===== config.mk =====
export PLATFORM = asap7
export DESIGN_NAME = button_pulse_gen_flat
export DESIGN_NICKNAME = d
export VERILOG_FILES = /design/src/rtl/lab_defs.sv /design/src/rtl/button_pulse_gen_if.sv /design/src/rtl/sync_2ff.sv /design/src/rtl/button_pulse_gen.sv /design/src/flat_wrapper.sv
export SDC_FILE = /design/constraint.sdc
export NUM_CORES = 1
export LEC_CHECK = 0
export ABC_AREA = 1
export BUFFER_PORTS_ARGS = -buffer_cell BUFx2_ASAP7_75t_R
export CAP_MARGIN = 25
export CORE_MARGIN = 0.5
export CORE_UTILIZATION = 60
export CORNER = BC
export CTS_CLUSTER_DIAMETER = 25
export DETAILED_ROUTE_END_ITERATION = 16
export HOLD_SLACK_MARGIN = 2.0
export PLACE_DENSITY = 0.88
export SLEW_MARGIN = 5
export SYNTH_ARGS = -nofsm -noshare
export SYNTH_HDL_FRONTEND = slang
export SYNTH_SLANG_ARGS = --single-unit

===== constraint.sdc =====
# times in ps, capacitances in fF
create_clock -name clk_g -period 620 [get_ports clk_g]
set_input_delay 124 -clock clk_g [delete_from_list [all_inputs] [get_ports clk_g]]
set_output_delay 124 -clock clk_g [all_outputs]
set_load 0.5 [all_outputs]

===== src/rtl/lab_defs.sv =====
// Shared definitions for the button front end and the memory sequencer:
// FSM state encodings and default timing constants.
package lab_defs;

   localparam logic [1:0] IDLE_ENC         = 2'd0;
   localparam logic [1:0] PRESS_WAIT_ENC   = 2'd1;
   localparam logic [1:0] PRESSED_ENC      = 2'd2;
   localparam logic [1:0] RELEASE_WAIT_ENC = 2'd3;

   typedef enum logic [1:0] {
      ST_IDLE         = IDLE_ENC,
      ST_PRESS_WAIT   = PRESS_WAIT_ENC,
      ST_PRESSED      = PRESSED_ENC,
      ST_RELEASE_WAIT = RELEASE_WAIT_ENC
   } btn_state_t;

   localparam logic [31:0] DEF_DEBOUNCE_CYCLES = 32'd1_000_000;
   localparam logic [31:0] DEF_REPEAT_DELAY    = 32'd50_000_000;
   localparam logic [31:0] DEF_REPEAT_PERIOD   = 32'd10_000_000;

endpackage


===== src/rtl/button_pulse_gen_if.sv =====
// Button front-end signal bundle: raw pad in, strobe/level/count out.
interface button_pulse_gen_if;

   logic       btn_raw;
   logic       button;
   logic       btn_level;
   logic [7:0] press_cnt;

   modport master (output btn_raw, input button, input btn_level, input press_cnt);
   modport slave  (input btn_raw, output button, output btn_level, output press_cnt);

endinterface


===== src/rtl/sync_2ff.sv =====
// Single-bit two-flop synchroniser for asynchronous pad inputs.
module sync_2ff (
   input  logic clk_g,
   input  logic rst_n,
   input  logic d,
   output logic q
);

   logic s1_r;
   logic s2_r;

   // two-stage metastability filter, cleared by synchronous reset
   always_ff @(posedge clk_g) begin
      if (!rst_n) begin
         s1_r <= 1'b0;
         s2_r <= 1'b0;
      end else begin
         s1_r <= d;
         s2_r <= s1_r;
      end
   end

   assign q = s2_r;

endmodule


===== src/rtl/button_pulse_gen.sv =====
// Push-button conditioner: synchronise, debounce, one strobe per press.
// Optional auto-repeat while held is enabled by defining BTN_REPEAT_EN.
module button_pulse_gen
   import lab_defs::*;
#(
   parameter logic [31:0] DEBOUNCE_CYCLES = DEF_DEBOUNCE_CYCLES,
   parameter logic [31:0] REPEAT_DELAY    = DEF_REPEAT_DELAY,
   parameter logic [31:0] REPEAT_PERIOD   = DEF_REPEAT_PERIOD
) (
   input  logic              clk_g,
   input  logic              rst_n,
   button_pulse_gen_if.slave bus
);

   btn_state_t  state_r;
   logic [31:0] cnt_r;
   logic        button_r;
   logic        level_r;
   logic [7:0]  press_cnt_r;
   logic        s2_s;

   sync_2ff u_sync (
      .clk_g (clk_g),
      .rst_n (rst_n),
      .d     (bus.btn_raw),
      .q     (s2_s)
   );

`ifndef BTN_REPEAT_EN
   logic unused_repeat_cfg_s;
   assign unused_repeat_cfg_s = ^{REPEAT_DELAY, REPEAT_PERIOD};
`endif

   // debounce FSM; level is registered from the next state so it tracks state_r
   always_ff @(posedge clk_g) begin
      if (!rst_n) begin
         state_r     <= ST_IDLE;
         cnt_r       <= 32'd0;
         button_r    <= 1'b0;
         level_r     <= 1'b0;
         press_cnt_r <= 8'd0;
      end else begin
         button_r <= 1'b0;
         case (state_r)
            ST_IDLE: begin
               level_r <= 1'b0;
               cnt_r   <= 32'd0;
               if (s2_s) begin
                  state_r <= ST_PRESS_WAIT;
               end else begin
                  state_r <= ST_IDLE;
               end
            end
            ST_PRESS_WAIT: begin
               if (!s2_s) begin
                  state_r <= ST_IDLE;
                  cnt_r   <= 32'd0;
                  level_r <= 1'b0;
               end else if (cnt_r == DEBOUNCE_CYCLES - 32'd1) begin
                  state_r     <= ST_PRESSED;
                  cnt_r       <= 32'd0;
                  level_r     <= 1'b1;
                  button_r    <= 1'b1;
                  press_cnt_r <= press_cnt_r + 8'd1;
               end else begin
                  state_r <= ST_PRESS_WAIT;
                  cnt_r   <= cnt_r + 32'd1;
                  level_r <= 1'b0;
               end
            end
            ST_PRESSED: begin
               level_r <= 1'b1;
               if (!s2_s) begin
                  state_r <= ST_RELEASE_WAIT;
                  cnt_r   <= 32'd0;
               end else begin
                  state_r <= ST_PRESSED;
`ifdef BTN_REPEAT_EN
                  // reload keeps later repeats REPEAT_PERIOD apart
                  if (cnt_r == REPEAT_DELAY - 32'd1) begin
                     cnt_r       <= REPEAT_DELAY - REPEAT_PERIOD;
                     button_r    <= 1'b1;
                     press_cnt_r <= press_cnt_r + 8'd1;
                  end else begin
                     cnt_r <= cnt_r + 32'd1;
                  end
`else
                  cnt_r <= 32'd0;
`endif
               end
            end
            ST_RELEASE_WAIT: begin
               if (s2_s) begin
                  state_r <= ST_PRESSED;
                  cnt_r   <= 32'd0;
                  level_r <= 1'b1;
               end else if (cnt_r == DEBOUNCE_CYCLES - 32'd1) begin
                  state_r <= ST_IDLE;
                  cnt_r   <= 32'd0;
                  level_r <= 1'b0;
               end else begin
                  state_r <= ST_RELEASE_WAIT;
                  cnt_r   <= cnt_r + 32'd1;
                  level_r <= 1'b1;
               end
            end
            default: begin
               state_r <= ST_IDLE;
               cnt_r   <= 32'd0;
               level_r <= 1'b0;
            end
         endcase
      end
   end

   assign bus.button    = button_r;
   assign bus.btn_level = level_r;
   assign bus.press_cnt = press_cnt_r;

endmodule


===== src/flat_wrapper.sv =====
// flat-port wrapper written by rule: the top's interface ports become plain ports
module button_pulse_gen_flat import lab_defs::*;
#(
   parameter logic [31:0] DEBOUNCE_CYCLES = DEF_DEBOUNCE_CYCLES,
   parameter logic [31:0] REPEAT_DELAY    = DEF_REPEAT_DELAY,
   parameter logic [31:0] REPEAT_PERIOD   = DEF_REPEAT_PERIOD
)
  (clk_g, rst_n, bus_btn_raw, bus_button, bus_btn_level, bus_press_cnt);
  button_pulse_gen_if bus_i ();
  input  logic clk_g;
  input  logic rst_n;
  input wire logic [$bits(bus_i.btn_raw)-1:0] bus_btn_raw;
  output wire logic [$bits(bus_i.button)-1:0] bus_button;
  output wire logic [$bits(bus_i.btn_level)-1:0] bus_btn_level;
  output wire logic [$bits(bus_i.press_cnt)-1:0] bus_press_cnt;
  assign bus_i.btn_raw = bus_btn_raw;
  assign bus_button = bus_i.button;
  assign bus_btn_level = bus_i.btn_level;
  assign bus_press_cnt = bus_i.press_cnt;
  button_pulse_gen #(.DEBOUNCE_CYCLES(DEBOUNCE_CYCLES), .REPEAT_DELAY(REPEAT_DELAY), .REPEAT_PERIOD(REPEAT_PERIOD)) u_core (.clk_g(clk_g), .rst_n(rst_n), .bus(bus_i));
endmodule

==> impl_metrics.py, run 1 <==
metrics = {
    "grt": {
        "grt_use_total": 0.0971,
        "grt_pass1_wl_um": 1080,
        "grtUsagem3": 0.219,
        "top_usage_layer": "M3",
        "use_m4": 0.0232,
        "grt.overflow.total": 0,
        "use_m2": 0.202,
        "grt_max_degree": 17,
        "grt_pass1_vias": 2512,
    },
    "die": {
        "num_io_pins": 13,
        "dieWidth_um": 9.25,
        "core_um2": 66.5,
        "dieHeight_um": 9.25,
        "rows": 30,
        "start_util": 0.614,
        "dieArea_um2": 85.5,
    },
    "yosys": {
        "synth.area.top_cells": "DFFHQNx1, NOR2x1, NAND2x1, NAND3x1, INVx1",
        "post-synth-top-count-cell": "NOR2x1",
        "synth_top_cell_area_share": 0.321,
        "synth_top_area_cell": "DFFHQNx1",
        "avgSynthCellArea_um2": 0.122,
        "netlist_instances": 335,
        "synth_common_cells": "NOR2x1, NAND2x1, INVx1, DFFHQNx1, AND3x1",
        "synth_cell_types": 29,
        "synth_fp_nets": 338,
        "yosysSeqAreaShare": 0.321,
        "ys_seq_elements": 45,
        "netlist_area_um2": 40.8,
        "yosys_most_used_dff": "DFFHQNx1",
        "yosys_warnings": 1,
        "ys_async_sr_fraction": 0,
    },
    "placed_design": {
        "place_hpwl_um": 497,
        "postPlaceCellArea_um2": 42.3,
        "gp_routability_congestion": 0.559,
        "port_buffers": 12,
        "placedCellCount": 395,
    },
    "power_and_ir_drop": {
        "swShare": 0.218,
        "p_leak_nw": 25.8,
        "powerDensity_mw_per_mm2": 4350,
        "clkPwrFrac": 0.403,
        "p_seq_frac": 0.580,
        "p_int_mw": 0.147,
        "combinationalPowerShare": 0.017,
        "power.switching_mw": 0.0411,
        "peakVddDrop_v": 0.00158,
    },
    "detailed_routing": {
        "dr_wl_m4_um": 40,
        "vias": 2529,
        "wl_m3_um": 341,
        "drt_iter0_drc": 33,
        "m2_length_um": 234,
        "wl_um": 626,
        "vias_per_cell": 6.28,
        "ant_nets": 0,
        "drt-pass1-iter-count": 4,
        "wl_per_cell_um": 1.55,
        "drc": 0,
    },
    "cts": {
        "clockBufferDepth": 2,
        "cts.sinks": 45,
        "htree_num_levels": 2,
        "cts_tree": "done",
        "postCtsSetupBuffers": 0,
        "cts_resized": 0,
        "clk_pin_slew_ps": 32,
        "root_buffer": "BUFx2",
        "clkLatencyLatePin_ps": 43,
        "hold_buffers": 0,
        "cts_inserted_buffers": 5,
    },
    "min_path": {
        "hold_path.class": "reg -> reg",
        "hold_path_depth": 1,
        "hold_start": "u_core.u_sync.s1_r",
        "hold_end": "u_core.u_sync.q",
    },
    "worst_setup_path": {
        "path_class": "reg -> out",
        "required_ps": 496,
        "crit_fanout": 5,
        "max_stage_delay_ps": 59,
        "r2r-end": "u_core.cnt_r[8]",
        "rrSetupSlack_ps": 372,
        "worstPathArrival_ps": 136,
        "reg2regPathDepth": 9,
        "crit_chain": "INVx2 -> BUFx2",
        "startpoint_type": "flop",
        "endpoint_kind": "primary output",
        "slowest_stage": "DFFHQNx1",
        "r2r-start": "u_core.cnt_r[0]",
    },
    "timing": {
        "period_share": 0.420,
        "period_minus_slack_ps": 260,
        "tns_ps": 0,
        "relSlewSlack": 0.789,
        "clock_skew_ps": 4.99,
        "fmax_mhz": 3840,
        "drv_slew": 0,
        "hold_violations": 0,
        "holdWs_ps": 36.2,
        "rsz0062_at_grt": "no",
        "setup_viol": 0,
        "worst_pin_slew_ps": 67.5,
    },
    "layout": {
        "final_design_area_no_fill_um2": 43.3,
        "nFillCells": 355,
        "fin_cells": 403,
        "antenna_cells": 0,
        "layout-drive-gt1-share": 0.227,
        "nets": 345,
        "area_delta_synth_final_pct": 6.04,
        "register_area_um2": 13.1,
        "multi_input_area_um2": 24.3,
    },
    "status": {
        "run_status": "complete, no violations",
    },
    "run": {
        "cap_violations": 0,
    },
}
[worst max path at each step]
stage	startpoint	end	slack (ps)	cells past startpoint
floorplan	rst_n	u_core.cnt_r[3]	376	6
CTS	u_core.bus.btn_level	bus_btn_level	359	2
global route	u_core.bus.btn_level	bus_btn_level	354	2
finish	u_core.bus.btn_level	bus_btn_level	360	2
detailed placement	rst_n	u_core.cnt_r[21]	356	5
global placement	rst_n	u_core.cnt_r[21]	358	5
[cells by family (layout without fill, tap and decap cells)]
kind of cell / after synthesis / after routing / synth area share
xor gates and xnor gates: 7 / 7 / 0.0275
DFF: 45 / 45 / 0.321
AOI/OAI and AO/OA: 38 / 38 / 0.0975
buffers and inverters: 61 / 69 / 0.0829
and+or+nand+nor: 184 / 184 / 0.471
[metal layers]
layer | share of wire | vias to the layer above
M1 | - | 1058
M2 | 0.37 | 1353
M3 | 0.54 | 103
M4 | 0.064 | 15
M5 | 0.014 | 0
M6 | 0 | 0
M7 | 0 | -
[stage by stage]
step | utilization | total power [mW] | setup WS (ps)
2_1_floorplan | - | 0.116 | 376
3_3_place_gp | 0.636 | 0.117 | 358
3_5_place_dp | 0.636 | 0.117 | 356
4_1_cts | 0.651 | 0.188 | 359
5_1_grt | 0.651 | 0.192 | 354
6_report | 0.651 | 0.188 | 360
[power groups by stage]
| stage | combinational [mW] | clock (mW) | sequential, mW |
|---|---|---|---|
| floorplan | 0.00278 | 0 | 0.114 |
| global placement | 0.00306 | 0 | 0.114 |
| detailed placement | 0.00311 | 0 | 0.114 |
| CTS | 0.00311 | 0.0759 | 0.109 |
| global route | 0.00325 | 0.0793 | 0.109 |
| finish | 0.00312 | 0.0760 | 0.109 |
[area by class of cell]
cell class,instances,share of cell area
multi-input combinational,229,0.562
sequential,45,0.303
inverter,49,0.0515
tap,60,0.0404
clock buffer,7,0.0212
timing repair buffer,12,0.0202
clock inverter,1,0.00168
[flip-flops by register name (all words and copies together), names as in the netlist]
name and cells:
u_core.cnt_r 32, u_core.bus.press_cnt 8, u_core.bus.btn_level 1, u_core.bus.button 1
u_core.state_r 1, u_core.u_sync.q 1, u_core.u_sync.s1_r 1
[layout by cell type (no fill, tap or decap), types with 2 or more instances in the layout]
cell type,n
NOR3x1,6
AND4x1,8
OAI21x1,8
NAND2x2,4
AND2x2,15
XOR2x2,5
BUFx2,17
OA21x2,11
AND3x2,3
INVx1,47
AO21x1,12
NAND2x1,49
AOI21x1,6
NOR2x1,53
OR2x2,3
XNOR2x2,2
DFFHQNx1,45
AND3x4,7
AND3x1,17
NOR2x2,4
NAND3x1,13
[critical path: cells and delay by family (launching register included)]
kind	cells	cell delay, ps
buffers and inverters	2	36
DFF	1	59
Note: power is estimated with default switching activity, not from simulation.
==> inputs of run 2 (changes only) <==
Settings changed: ABC_AREA 1 to 0.
Clock period 620 ps to 250 ps, I/O delays scaled along.
==> run 2 against run 1 <==
  * Critical path depth is 4 higher
  * Register-to-register slack worse by 350 ps
  * First-iteration DRC count is 12% lower
  * Synthesized cell count is 24% lower
  * Power is 120% higher
  * Worst setup slack worse by 340 ps
  * Via count is 7.4% lower
  * Largest power group unchanged
==> impl_metrics.py, run 2 <==
metrics = {
    "timing": {
        "period_share": 0.929,
        "worst_pin_slew_ps": 59.4,
        "fmax_mhz": 4310,
        "period_minus_slack_ps": 232,
        "tns_ps": 0,
        "rsz0062_at_grt": "no",
        "setup_viol": 0,
        "holdWs_ps": 19.1,
        "drv_slew": 0,
        "setup_ws_ps": 17.8,
        "hold_violations": 0,
        "relSlewSlack": 0.814,
        "clock_skew_ps": 4.26,
    },
    "power_and_ir_drop": {
        "peakVddDrop_v": 0.00241,
        "p_int_mw": 0.316,
        "power.switching_mw": 0.0892,
        "clkPwrFrac": 0.321,
        "swShare": 0.220,
        "combinationalPowerShare": 0.012,
        "finalPower_mw": 0.405,
        "p_seq_frac": 0.667,
        "powerDensity_mw_per_mm2": 11200,
        "p_leak_nw": 23.3,
    },
    "cts": {
        "htree_num_levels": 2,
        "cts.sinks": 45,
        "cts_resized": 0,
        "clockBufferDepth": 2,
        "clk_pin_slew_ps": 28,
        "hold_buffers": 0,
        "postCtsSetupBuffers": 0,
        "cts_tree": "done",
        "clkLatencyLatePin_ps": 40,
        "cts_inserted_buffers": 5,
        "root_buffer": "BUFx2",
    },
    "layout": {
        "regMostFlops": "u_core.cnt_r",
        "antenna_cells": 0,
        "largest_reg_flops": 32,
        "final_design_area_no_fill_um2": 36.2,
        "area_delta_synth_final_pct": 11.0,
        "final_cell_mix": "DFFHQNx1, INVx1, AND3x1, AND2x2, BUFx2",
        "fin_cells": 332,
        "final_util": 0.681,
        "layout-drive-gt1-share": 0.288,
        "final_common_cell": "DFFHQNx1",
        "nFillCells": 277,
        "nets": 280,
    },
    "worst_setup_path": {
        "max_stage_delay_ps": 48,
        "path_common_cell": "OR5x1",
        "worstPathArrival_ps": 264,
        "path_class": "reg -> reg",
        "required_ps": 282,
        "crit_chain": "OR5x1 -> OR5x1 -> BUFx3 -> OR4x1 -> XOR2x2 -> AND2x2",
        "crit_buf_inv": 1,
        "startpoint_type": "flop",
        "crit_fanout": 8,
        "crit_family": "simple AND/OR/NAND/NOR gates",
        "endpoint_kind": "flop",
        "slowest_stage": "DFFHQNx1",
    },
    "run": {
        "cap_violations": 0,
    },
    "detailed_routing": {
        "drt-pass1-iter-count": 4,
        "drc": 0,
        "vias_per_cell": 7.06,
        "drt_iter0_drc": 29,
        "ant_nets": 0,
        "vias": 2343,
        "wl_per_cell_um": 1.57,
        "wl_um": 522,
    },
    "yosys": {
        "ys_seq_elements": 45,
        "synth_cell_types": 22,
        "netlist_area_um2": 32.6,
        "netlist_instances": 254,
        "yosys_warnings": 1,
        "synth_top_cell_area_share": 0.403,
        "synth_fp_nets": 257,
        "synth_compound_area_frac": 0.0899,
        "yosys_most_used_dff": "DFFHQNx1",
        "synth_common_cells": "DFFHQNx1, AND3x1, INVx1, AND2x2",
        "yosys.area_share.simple": 0.393,
        "avgSynthCellArea_um2": 0.128,
        "synth_comb_area_leader": "simple AND/OR/NAND/NOR gates",
        "yosysSeqAreaShare": 0.403,
        "synth_top_area_cell": "DFFHQNx1",
        "synth_xor_area_frac": 0.0492,
        "post-synth-top-count-cell": "DFFHQNx1",
        "synth.area.top_cells": "DFFHQNx1, AND3x1, AND2x2, OAI21x1, OR4x1",
        "ys_async_sr_fraction": 0,
        "synth_fa_ha_area_frac": 0,
    },
    "grt": {
        "grt_max_degree": 21,
        "grt_pass1_vias": 2131,
        "grt.overflow.total": 0,
        "grt_pass1_wl_um": 899,
        "grt_use_total": 0.100,
    },
    "die": {
        "dieHeight_um": 8.37,
        "start_util": 0.613,
        "num_io_pins": 13,
        "rows": 27,
        "dieArea_um2": 70.0,
        "core_um2": 53.1,
        "dieWidth_um": 8.37,
    },
    "placed_design": {
        "post-place-ws_ps": 19.2,
        "place_hpwl_um": 404,
        "gp_routability_congestion": 0.514,
        "postPlaceCellArea_um2": 35.5,
        "placedCellCount": 324,
        "port_buffers": 12,
    },
    "min_path": {
        "hold_path.class": "in -> reg",
    },
    "status": {
        "run_status": "complete, no violations",
    },
}
-- run 2: area by class of cell --
class | count | area (µm²) | area share
Clock inverter | 1 | 0.0729 | 0.00202
Clock buffer | 7 | 0.554 | 0.0153
Tap cell | 54 | 1.57 | 0.0435
Inverter | 26 | 1.14 | 0.0314
Multi-Input combinational cell | 170 | 17.4 | 0.480
Timing Repair Buffer | 29 | 2.36 | 0.0653
Sequential cell | 45 | 13.1 | 0.363
-- run 2: cell families after synthesis --
| group | after synthesis |
|---|---|
| simple gates | 133 |
| flops | 45 |
| buf+inv | 39 |
| compound gates | 27 |
| xor+xnor | 10 |
-- run 2: final timing paths --
kind                                    startpoint            endpoint  slack, ps  cells past startpoint
worst max-delay path               u_core.cnt_r[3]    u_core.cnt_r[22]         18                      6
worst min-delay path                   bus_btn_raw  u_core.u_sync.s1_r         19                      2
worst max register to register     u_core.cnt_r[3]    u_core.cnt_r[22]         18                      6
worst min register to register  u_core.u_sync.s1_r     u_core.u_sync.q         43                      2
-- run 2: worst reg2reg max path, stage delays in order, from the launching register on --
cell	delay, ps
DFFHQNx1	48
OR5x1	38
OR5x1	40
BUFx3	22
OR4x1	35
XOR2x2	28
AND2x2	14
-- run 2: per-layer routing --
layer	track usage	wire [µm]
M5	0.0197	7
M3	0.216	280
M2	0.221	199
M7	0	0
M4	0.0261	34
M6	0	0
-- run 2: power by group through the flow --
stage	combinational (mW)	clock, mW	sequential (mW)
2_1_floorplan	0.00396	0	0.281
3_3_place_gp	0.00491	0	0.281
3_5_place_dp	0.00494	0	0.281
4_1_cts	0.00496	0.130	0.270
5_1_grt	0.00516	0.138	0.271
6_report	0.00495	0.130	0.270
